**src/rtl/regfile_dumper.sv**
```systemverilog
// regfile_dumper: streams registers 0..NUM_REGS-2 out over a valid/ready port, or zeroes them.
// Define REGDUMP_CHECKSUM_EN to append a final beat carrying the XOR of all dumped words.
module regfile_dumper #(
  parameter int REG_WIDTH = 64,
  parameter int NUM_REGS  = 32
) (
  input  logic                        clk,
  input  logic                        reset,
  input  logic                        start,
  input  logic                        clear_mode,
  output logic                        busy,
  output logic                        done,
  output logic [$clog2(NUM_REGS)-1:0] ReadRegister,
  input  logic [REG_WIDTH-1:0]        ReadData,
  output logic                        RegWrite,
  output logic [$clog2(NUM_REGS)-1:0] WriteRegister,
  output logic [REG_WIDTH-1:0]        WriteData,
  output logic                        dout_valid,
  input  logic                        dout_ready,
  output logic [REG_WIDTH-1:0]        dout_data,
  output logic [$clog2(NUM_REGS)-1:0] dout_index,
  output logic                        dout_last
);
  localparam int IW = $clog2(NUM_REGS);
  localparam logic [IW-1:0] LAST = IW'(NUM_REGS - 2);
  localparam logic [IW-1:0] TOP  = IW'(NUM_REGS - 1);
  typedef enum logic [2:0] {IDLE, READ, SEND, CLEAR, DONE} state_t;
  state_t               state_q;
  logic [IW-1:0]        idx_q;
  logic [IW-1:0]        dout_index_q;
  logic [REG_WIDTH-1:0] dout_data_q;
  logic                 last_q;
`ifdef REGDUMP_CHECKSUM_EN
  logic [REG_WIDTH-1:0] csum_q;
`endif
  always_ff @(posedge clk or negedge reset) begin
    if (!reset) begin
      state_q      <= IDLE;
      idx_q        <= '0;
      dout_index_q <= '0;
      dout_data_q  <= '0;
      last_q       <= 1'b0;
`ifdef REGDUMP_CHECKSUM_EN
      csum_q       <= '0;
`endif
    end else begin
      case (state_q)
        IDLE: if (start) begin
          idx_q   <= '0;
          state_q <= clear_mode ? CLEAR : READ;
`ifdef REGDUMP_CHECKSUM_EN
          csum_q  <= '0;
`endif
        end
        READ: begin
          dout_data_q  <= ReadData;
          dout_index_q <= idx_q;
          state_q      <= SEND;
`ifdef REGDUMP_CHECKSUM_EN
          last_q       <= 1'b0;
          csum_q       <= csum_q ^ ReadData;
`else
          last_q       <= idx_q == LAST;
`endif
        end
        SEND: if (dout_ready) begin
`ifdef REGDUMP_CHECKSUM_EN
          // The checksum beat is loaded straight into the output register, so X31 is never read.
          if (idx_q == TOP) state_q <= DONE;
          else if (idx_q == LAST) begin
            idx_q        <= TOP;
            dout_data_q  <= csum_q;
            dout_index_q <= TOP;
            last_q       <= 1'b1;
          end else begin
            idx_q   <= idx_q + 1'b1;
            state_q <= READ;
          end
`else
          if (idx_q == LAST) state_q <= DONE;
          else begin
            idx_q   <= idx_q + 1'b1;
            state_q <= READ;
          end
`endif
        end
        CLEAR: if (idx_q == LAST) state_q <= DONE;
               else idx_q <= idx_q + 1'b1;
        DONE: state_q <= IDLE;
        default: state_q <= IDLE;
      endcase
    end
  end
  assign busy          = state_q != IDLE;
  assign done          = state_q == DONE;
  assign ReadRegister  = state_q == READ ? idx_q : '0;
  assign RegWrite      = state_q == CLEAR;
  assign WriteRegister = RegWrite ? idx_q : '0;
  assign WriteData     = '0;
  assign dout_valid    = state_q == SEND;
  assign dout_data     = dout_data_q;
  assign dout_index    = dout_index_q;
  assign dout_last     = dout_valid & last_q;
endmodule

```
**config.mk**
```make
export PLATFORM = ihp-sg13g2
export DESIGN_NAME = regfile_dumper
export DESIGN_NICKNAME = d
export VERILOG_FILES = /design/src/rtl/regfile_dumper.sv
export SDC_FILE = /design/constraint.sdc
export NUM_CORES = 1
export LEC_CHECK = 0
export BUFFER_PORTS_ARGS = -buffer_cell sg13g2_buf_2
export CORE_AREA = 18 18 149 120
export CTS_CLUSTER_SIZE = 5
export DETAILED_ROUTE_END_ITERATION = 10
export DIE_AREA = 0 0 167 138
export PLACE_DENSITY = 0.82
export SETUP_SLACK_MARGIN = 0.15
export SLEW_MARGIN = 10
export SYNTH_ARGS = -nofsm -noshare
export SYNTH_HDL_FRONTEND = slang
export SYNTH_SLANG_ARGS = --single-unit
```
**constraint.sdc**
```tcl
create_clock -name clk -period 2.07 [get_ports clk]
set_input_delay 0.1035 -clock clk [delete_from_list [all_inputs] [get_ports clk]]
set_output_delay 0.1035 -clock clk [all_outputs]
set_load 0.005 [all_outputs]
```
== Word level (Yosys, flattened, before mapping) ==
Index checks and enable logic that the tools add are counted.
Word-level totals
  register bits after elaboration: 78
  output and inout port bits: 148
  word-level logic and storage cells: 32
  input bits: 69
Operators by class
  $add $sub $neg: 1
  reductions and logical operators: 5
  bitwise operators: 1
  muxes and demuxes: 12
  equality and inequality tests: 8
Operators with widths (count)
  two-way mux 5 bit: 5
  case mux 5 bit (3 select lines): 1
  two-way mux 3 bit: 4
  case mux 3 bit (4 select lines): 1
  == test 3 x 2 -> 1 bit (second input constant): 2
  AND reduction 3 bit: 2
  nonzero test 3 bit: 2
  adder 5 x 1 -> 5 bit (second input constant): 1
  == test 5 bit (second input constant): 1
  != test 2 x 1 -> 1 bit (second input constant): 2
  == test 3 x 1 -> 1 bit (second input constant): 1
  == test 3 bit (second input constant): 1
  zero test 3 bit: 1
  two-way mux 2 bit: 1
  != test 2 bit (second input constant): 1
  AND 1 bit: 1

== Depth between registers and ports, before layout ==
Gate-level depths: netlist (run 1).
  depth after elaboration: 4
  gate-level depth with buffers: 6
  mapped depth without buffers: 4

== Worst setup path before layout (run 1) ==
Ideal clock, no wire load.
  path kind: reg-to-reg
  from: reg idx_q[2]
  to: reg idx_q[2]
  required time: 1.953 ns
  arrival: 0.902 ns
  stages on the path, launching flop included: 6
  period minus slack after synthesis: 1.019 ns
  path slack: 1.051 ns
  path buffers: 1
  setup time: 0.117 ns
  path through: dfrbpq_1 > and4_1 > a221oi_1 > or2_1 > buf_8 > a21o_1
On the way
  cells in the longest elaborated chain, start to end: 4
  elaborated cells between the ends (all ways): 5
  those cells by class: add/sub: 1; eq/ne: 1; mux: 3
RTL lines
  from (decl): line 29  | logic [IW-1:0] idx_q;
  from (signal assigned): line 82  | idx_q <= idx_q + 1'b1;
  from (signal assigned): line 88  | else idx_q <= idx_q + 1'b1;
  adder 5 x 1 -> 5 bit / == test 5 bit (equally long branches)
  two-way mux 5 bit *: line 80, 87
  two-way mux 5 bit: line 66  | SEND: if (dout_ready) begin
  case mux 5 bit (3 select lines) *: line 47  | case (state_q)
Every way passes the cells marked *; elsewhere a longest branch is shown, timed or not. The select of a mux whose other input is x is not followed.
A chain may end at the register's enable or synchronous reset.

== Worst setup path in the final report (run 1) ==
  from: reg state_q[0]
  to: out ReadRegister[3]
On the way
  cells in the longest elaborated chain, start to end: 2
RTL lines
  from (decl): line 28  | state_t state_q;
  from (signal assigned): line 50  | state_q <= clear_mode ? CLEAR : READ;
  == test 3 x 1 -> 1 bit: line 96  | assign ReadRegister = state_q == READ ? idx_q : '0;
  two-way mux 5 bit: line 96
  to (decl): line 13  | output logic [$clog2(NUM_REGS)-1:0] ReadRegister,
No other way between the ends.

==> flow_summary.ini, run 1 <==
[synth]
synth_top_area_share_pct = 61.7
ys_types = 26
yosysSeqAreaShare_pct = 61.7
yosysTopAreaCell = dfrbpq_1
ys_ff_latch = 78
synth.avg_cell_area_um2 = 21.7
synthesis.area_um2 = 6190
syn_inst = 285
yosys_warnings = 1
synthTopCellsByArea = dfrbpq_1 (62%), mux2_1 (19%), buf_1 (7.7%)

[placed_design]
io_buffers = 152
gp_congestion = 0.598
dp_hpwl_um = 12100

[route]
drt.antenna.violating_nets = 0
drt_iter0_markers = 194
drc = 0
drt-pass1-iter-count = 4
totalWireLength_um = 16800
avgRoutedWirePerCell_um = 31.3
viasPerCell = 5.13
vias = 2755

[timing]
slew_viol_final = 0
finClkSkew_ps = 4.97
slew_headroom_pct = 82.8
worst_pin_slew_ps = 432
rsz0062_at_grt = false
max_freq_mhz = 714
fin_setup_tns_ps = 0
setup_viol = 0
finalCriticalPeriod_ps = 1400
drv_fanout = 1
hold_viol_final = 0
post-route-period-util_pct = 67.7

[clock_tree]
cts-root-buf = buf_4
path_clk_slew_ps = 40
postCtsSetupRepairBufs = 0
cts_sinks = 78
clk_latency_ps = 340
cts_htree_levels = 4
cts_made_buffers = 17
cts_tree = built
cts_buffer_depth = 2

[outcome]
violations = max-fanout violations
status = finished with violations

[critical_path]
worstSetupPathType = flop to output pin
cp_data_required_time_ps = 1970
cp-start-kind = flop
endpoint_kind = output pin
slowest_delay_ps = 240
critPathSlowestCell = dfrbpq_1
cpMostUsedCell = buf_1
path_cells = buf_1 > nand2_1 > buf_1 > nor2_1 > buf_2
crit_fanout = 6
worstPathArrival_ps = 1300

[power_and_ir_drop]
vdd_drop_max_v = 0.00712
power_mw = 6.17
power_leakage_nw = 314
p_per_area_nw_per_um2 = 677

[global_routing]
antenna_found_initial = 0
grt_start_max_net_pins = 17
track_usage_pct = 9.70
grt_pass1_vias = 2998
grt_pass1_wl_um = 24300
overflow = 0

[floorplan]
fp.dieW_um = 167
fp-row-count = 26
core_um2 = 12800
io-pin-count = 217
die_area_um2 = 23000
die-height_um = 138
initial_core_util_pct = 48.2
taps = 0

[cells_and_area]
syn_to_final_growth_pct = 47.3
fin_nets = 606
drive_above_1_share_pct = 32.0
num_antenna_cells = 0

[min_path]
hold_class = input pin to asynchronous set/reset pin

[flow_run]
maxCapViolations = 0
[critical path, delay by kind of cell, from the launching register on]
kind / cells / cell delay, ps
buffers and inverters: 3 / 430
flip-flops: 1 / 240
AND/OR/NAND/NOR: 2 / 300
[synth_stat cells]
cell / count
a21o_1: 6
a21oi_1: 2
a221oi_1: 2
a22oi_1: 3
and2_1: 4
and4_1: 2
buf_1: 66
buf_2: 6
buf_4: 1
buf_8: 2
dfrbpq_1: 78
inv_1: 6
inv_2: 1
inv_4: 1
mux2_1: 64
nand2_1: 7
nand2b_1: 1
nand3_1: 2
nand4_1: 1
nor2_1: 14
nor2b_1: 1
nor3_1: 7
o21ai_1: 5
or2_1: 1
or3_2: 1
tielo: 1
[cell type report]
type / instances / area [um2]
flip-flops and latches: 78 / 3820
repair buffers: 245 / 2660
fillers: 554 / 3720
tie cells: 64 / 464
multi-input cells: 123 / 1710
clock buffers: 17 / 392
inverters: 8 / 50.8
clock inverters: 2 / 10.9
[timing repair]
item                      4_1_cts  5_1_grt
hold buffers                   67        0
resized for setup               0        0
hold endpoints to repair       66        0
[kinds of logic (layout without fill, tap and decap cells)]
| group | after synthesis | after routing | share of synthesized area, % |
|---|---|---|---|
| compound gates | 18 | 18 | 3.25 |
| flops | 78 | 78 | 61.7 |
| buf+inv | 83 | 272 | 10.4 |
| mux | 64 | 64 | 18.8 |
| simple gates | 41 | 41 | 5.69 |
| other cells | 1 | 64 | 0.117 |
[power breakdown]
group          switching [mW]  internal (mW)
registers               0.279           3.06
logic                   0.768           1.09
clock network           0.390          0.585
total                    1.44           4.74
[routing by layer]
layer   routed length (um)  GRT usage (%)  part of all wire, %  up-vias
Metal1                   -              -                    -     1401
Metal3                7200           14.8                   43       61
Metal2                9250           25.2                   55     1293
Metal5                   0              0                    0        -
Metal4                 356          0.119                  2.1        0
[final timing paths]
kind	start	to	slack, ps	depth (start not counted)
max	state_q[0]$_DFFE_PN0P_	ReadRegister[3]	670	5
min	reset	dout_data[30]$_DFFE_PN0P_	30	1
max reg2reg	state_q[0]$_DFFE_PN0P_	dout_data[60]$_DFFE_PN0P_	770	5
min reg2reg	last_q$_DFFE_PN0P_	last_q$_DFFE_PN0P_	290	2
max in group asynchronous	reset	dout_data[17]$_DFFE_PN0P_	1480	3
min in group clk	start	state_q[0]$_DFFE_PN0P_	130	4
[sequential cells by signal, summed over array words and instances (netlist names)]
register    flops
idx_q           5
state_q         3
dout_data      64
dout_index      5
last_q          1
[through the flow]
stage | area (um2) | hold slack, ps | instances | worst slack (ps) | util [%]
floorplan | 6650 | 201 | 348 | 1050 | -
global placement | 7620 | 273 | 451 | 841 | 59.4
detailed placement | 7620 | 289 | 451 | 796 | 59.4
CTS | 9120 | 18.7 | 537 | 661 | 71.0
global route | 9120 | 16.2 | 537 | 544 | 71.0
finish | 9120 | 30.2 | 537 | 669 | 71.0
[cell usage in the layout, fill, tap and decap left out, drive strengths merged]
master / n
buf: 195
dfrbpq: 78
dlygate4sd3: 67
mux2: 64
tielo: 64
nor2: 14
inv: 10
nor3: 7
nand2: 7
a21o: 6
o21ai: 5
and2: 4
a22oi: 3
and4: 2
a21oi: 2
a221oi: 2
nand3: 2
nand2b: 1
or3: 1
or2: 1
nand4: 1
nor2b: 1
No activity file was read; power rests on OpenSTA's default activity.
==> inputs of run 2 (changes only) <==
--- a/config.mk
+++ b/config.mk
@@ -6,11 +6,11 @@
 export NUM_CORES = 1
 export LEC_CHECK = 0
 export BUFFER_PORTS_ARGS = -buffer_cell sg13g2_buf_2
-export CORE_AREA = 18 18 149 120
+export CORE_AREA = 18 18 161 129
 export CTS_CLUSTER_SIZE = 5
 export DETAILED_ROUTE_END_ITERATION = 10
-export DIE_AREA = 0 0 167 138
-export PLACE_DENSITY = 0.82
+export DIE_AREA = 0 0 179 147
+export PLACE_DENSITY = 0.73
 export SETUP_SLACK_MARGIN = 0.15
 export SLEW_MARGIN = 10
 export SYNTH_ARGS = -nofsm -noshare
==> constraint.sdc (replaced) <==
create_clock -name clk -period 1.2 [get_ports clk]
set_input_delay 0.06 -clock clk [delete_from_list [all_inputs] [get_ports clk]]
set_output_delay 0.06 -clock clk [all_outputs]
set_load 0.005 [all_outputs]
==> flow_summary.ini, run 2 (synthesis gave the netlist of run 1 again) <==
[clock_tree]
cts_sinks = 78
path_clk_slew_ps = 30
cts_tree = built
cts_htree_levels = 4
cts_made_buffers = 17
cts-root-buf = buf_8
clk_latency_ps = 290
cts_buffer_depth = 2

[floorplan]
taps = 0
io-pin-count = 217
die-height_um = 147
initial_core_util_pct = 39.6
core_um2 = 15600
fp.dieW_um = 179
fp-row-count = 29
die_area_um2 = 26300

[critical_path]
path_cells = nand2b_1 > buf_2 > buf_8 > nor2_2 > and2_1 > buf_2
cp-start-kind = flop
path_buf_inv = 3
critPathSlowestCell = dfrbpq_2
worstReg2RegEnd = idx_q[2]$_DFFE_PN0P_
slowest_delay_ps = 190
rrSetupSlack_ps = 190
critPathCapture = WriteRegister[2]
endpoint_kind = output pin
worst_path_dominant_cell_family = buffers and inverters
crit_start = state_q[2]$_DFFE_PN0P_
worst_r2r_path_depth = 7
cp_data_required_time_ps = 1140
cp.depth = 6
worstPathArrival_ps = 990
worstSetupPathType = flop to output pin
cpMostUsedCell = buf_2
reg2reg_from = state_q[2]$_DFFE_PN0P_
crit_fanout = 6

[placed_design]
io_buffers = 152
place_ws_ps = 99.2
gp_congestion = 0.590
dp_hpwl_um = 11700

[timing]
fin_ws_ps = 154
drv_fanout = 1
rsz0062_at_grt = true
hold-worst-slack_ps = 28.0
slew_headroom_pct = 91.6
post-route-period-util_pct = 87.2
fin_setup_tns_ps = 0
worst_pin_slew_ps = 212
max_freq_mhz = 956
finalCriticalPeriod_ps = 1050
finClkSkew_ps = 7.18
hold_viol_final = 0
setup_viol = 0
slew_viol_final = 0

[power_and_ir_drop]
power_leakage_nw = 464
p_per_area_nw_per_um2 = 1240
vdd_drop_max_v = 0.0115
power_mw = 12.2

[cells_and_area]
multi_input_area_um2 = 1740
syn_to_final_growth_pct = 58.7
largest_reg_flops = 64
fin_nets = 628
drive_above_1_share_pct = 36.0
layout_commonest_cell = buf_2
num_antenna_cells = 0
regArea_um2 = 3830
nFillCells = 723
layout_common_cells = buf_2 (161), dfrbpq_1 (75), dlygate4sd3_1 (67)

[global_routing]
grt_pass1_vias = 3129
grt_pass1_wl_um = 24700
overflow = 0
antenna_found_initial = 0
grt_start_max_net_pins = 17
track_usage_pct = 8.61

[route]
drt_iter0_markers = 139
drt.antenna.violating_nets = 0
avgRoutedWirePerCell_um = 30.7
viasPerCell = 5.05
drc = 0
vias = 2823
drt-pass1-iter-count = 4
totalWireLength_um = 17100

[outcome]
violations = max-fanout violations
status = finished with violations

[min_path]
hold_class = input pin to asynchronous set/reset pin

[flow_run]
maxCapViolations = 0
==> run 2: worst min-delay path by stage <==
stage	cells past startpoint	end
floorplan	0	dout_data[0]$_DFFE_PN0P_
global placement	2	dout_data[33]$_DFFE_PN0P_
detailed placement	3	state_q[1]$_DFFE_PN0P_
CTS	1	dout_data[46]$_DFFE_PN0P_
global route	1	dout_data[46]$_DFFE_PN0P_
finish	1	dout_data[50]$_DFFE_PN0P_
==> run 2: routing by layer <==
metal   routed length [um]  global-route usage [%]
Metal3                7850                    13.9
Metal2                8910                    21.1
Metal4                 373                   0.204
Metal5                   0                       0
==> run 2: report_power, final <==
part           total [mW]  switching, mW  internal (mW)
clock network        2.84          0.842           2.00
registers            5.75          0.453           5.30
logic                3.63           1.44           2.19
total                12.2           2.73           9.48
==> run 2: what timing repair did <==
action | CTS | global route
resized for setup | 15 | 6
pin swaps | 2 | 2
setup endpoints to repair | 58 | 31
hold endpoints to repair | 66 | 0
setup buffers | 8 | 7
hold buffers | 67 | 0
==> run 2: through the flow <==
step | util (%) | std cells | instance area [um2]
after detailed placement | 49.7 | 458 | 7760
after CTS | 62.4 | 552 | 9750
after global placement | 49.7 | 458 | 7760
final | 62.8 | 559 | 9820
after global routing | 62.8 | 559 | 9820
after floorplan | - | 348 | 6650
==> run 2: final cells by class <==
class / count / area share (%)
clock inverter: 2 / 0.111
sequential: 78 / 39.0
inverter: 8 / 0.517
clock buffer: 17 / 7.63
tie: 64 / 4.73
timing repair buffer: 267 / 30.4
multi-input combinational: 123 / 17.7
==> inputs of run 3 (changes only) <==
--- a/config.mk
+++ b/config.mk
@@ -6,10 +6,10 @@
 export NUM_CORES = 1
 export LEC_CHECK = 0
 export BUFFER_PORTS_ARGS = -buffer_cell sg13g2_buf_2
-export CORE_AREA = 18 18 161 129
+export CORE_AREA = 22 22 165 133
 export CTS_CLUSTER_SIZE = 5
 export DETAILED_ROUTE_END_ITERATION = 10
-export DIE_AREA = 0 0 179 147
+export DIE_AREA = 0 0 187 155
 export PLACE_DENSITY = 0.73
 export SETUP_SLACK_MARGIN = 0.15
 export SLEW_MARGIN = 10
==> flow_summary.ini, run 3 (synthesis gave the netlist of run 1 again) <==
[clock_tree]
cts_buffer_depth = 2
clk_latency_ps = 290
cts_sinks = 78
path_clk_slew_ps = 30
cts_tree = built
cts_htree_levels = 4
cts_made_buffers = 17
cts-root-buf = buf_8

[global_routing]
grt_start_max_net_pins = 17
grt_pass1_wl_um = 25100
track_usage_pct = 8.04
overflow = 0
grt_pass1_vias = 3140
antenna_found_initial = 0

[floorplan]
die-height_um = 155
core_um2 = 15600
fp.dieW_um = 187
taps = 0
fp-row-count = 29
initial_core_util_pct = 39.6
die_area_um2 = 29000
io-pin-count = 217

[timing]
fin_setup_tns_ps = 0
slew_headroom_pct = 91.0
finClkSkew_ps = 8.93
slew_viol_final = 0
drv_fanout = 1
fin_ws_ps = 149
hold_viol_final = 0
worst_pin_slew_ps = 226
max_freq_mhz = 951
rsz0062_at_grt = true
finalCriticalPeriod_ps = 1050
setup_viol = 0
post-route-period-util_pct = 87.6

[route]
metal4_length_um = 232
drt_iter0_markers = 121
drc = 0
wl_metal3_um = 8560
metal2_length_um = 9160
avgRoutedWirePerCell_um = 32.5
drt-pass1-iter-count = 4
totalWireLength_um = 18000
viasPerCell = 5.03
drt.antenna.violating_nets = 0
vias = 2780

[power_and_ir_drop]
p_int_mw = 9.43
pwr-share-seq_pct = 47.4
power_leakage_nw = 471
comb_power_share_pct = 29.4
vdd_drop_max_v = 0.0205
switchingPower_mw = 2.75
clkPwrFrac_pct = 23.2
swShare_pct = 22.6
p_per_area_nw_per_um2 = 1250

[cells_and_area]
num_antenna_cells = 0
fin_nets = 622
layout_common_cells = buf_2 (162), dfrbpq_1 (75), dlygate4sd3_1 (67)
syn_to_final_growth_pct = 57.8
drive_above_1_share_pct = 36.9
largest_reg_flops = 64
layout_commonest_cell = buf_2

[critical_path]
cp-start-kind = flop
endpoint_kind = output pin
worstSetupPathType = flop to output pin
slowest_delay_ps = 210
critPathSlowestCell = dfrbpq_2
worstPathArrival_ps = 990
cp_data_required_time_ps = 1140
path_cells = nor2_2 > and2_2 > buf_8 > and2_1 > buf_2
crit_fanout = 7

[placed_design]
place_ws_ps = 58.7
dp_hpwl_um = 12900
io_buffers = 152
gp_congestion = 0.614

[outcome]
status = finished with violations
violations = max-fanout violations

[flow_run]
maxCapViolations = 0

[min_path]
hold_class = input pin to asynchronous set/reset pin
-- run 3: cell count changes in the layout (fill, tap and decap cells not counted), sizes merged --
| cell | change |
|---|---|
| buf | -6 |
-- run 3: final timing paths --
check | startpoint | end | depth (start not counted) | slack (ps)
max | state_q[1]$_DFFE_PN0P_ | ReadRegister[2] | 5 | 150
min | reset | dout_data[47]$_DFFE_PN0P_ | 1 | 4
max reg2reg | state_q[1]$_DFFE_PN0P_ | dout_data[44]$_DFFE_PN0P_ | 6 | 170
min reg2reg | last_q$_DFFE_PN0P_ | last_q$_DFFE_PN0P_ | 2 | 280
max in group asynchronous | reset | dout_data[62]$_DFFE_PN0P_ | 3 | 770
min in group clk | start | state_q[0]$_DFFE_PN0P_ | 4 | 120
-- run 3: what timing repair did --
action | CTS | global route
hold buffers | 67 | 0
resized for setup | 16 | 12
setup buffers | 2 | 7
endpoints found under the setup margin | 51 | 28
pin swaps | 1 | 1
endpoints found under the hold margin | 66 | 0
-- run 3: critical path: cells and delay by family (launching register included) --
kind                   cells  cell delay [ps]
and+or+nand+nor            3              330
DFF                        1              210
buffers and inverters      2              170
-- run 3: power groups by stage --
stage / Sequential, mW / Combinational (mW) / Clock [mW]
6_report: 5.77 / 3.58 / 2.83
5_1_grt: 5.87 / 3.86 / 2.95
4_1_cts: 5.75 / 3.43 / 2.85
3_5_place_dp: 5.75 / 3.18 / 0
3_3_place_gp: 5.74 / 3.11 / 0
2_1_floorplan: 5.70 / 1.68 / 0
-- run 3: final cells by class --
cell class | instances | area (um2)
tie cells | 64 | 464
clock buffers | 17 | 749
repair buffers | 261 | 2910
fillers | 711 | 5860
inverters | 8 | 50.8
multi-input cells | 123 | 1760
flip-flops and latches | 78 | 3830
clock inverters | 2 | 10.9
-- run 3: per-stage QoR --
step                power [mW]  std cells  hold slack (ps)  instance area [um2]  utilization (%)
floorplan                 7.39        348              157                 6650                -
global placement          8.85        458              248                 7720             49.4
detailed placement        8.93        458              250                 7720             49.4
CTS                       12.0        546             1.49                 9650             61.7
global route              12.7        553             2.56                 9770             62.5
finish                    12.2        553             4.47                 9770             62.5
-- run 3: per-layer routing --
metal	track usage, %	vias to the layer above	share of wire, %
Metal5	0	-	0
Metal4	0.125	0	1.3
Metal3	13.5	34	48
Metal2	19.1	1310	51
Metal1	-	1436	-
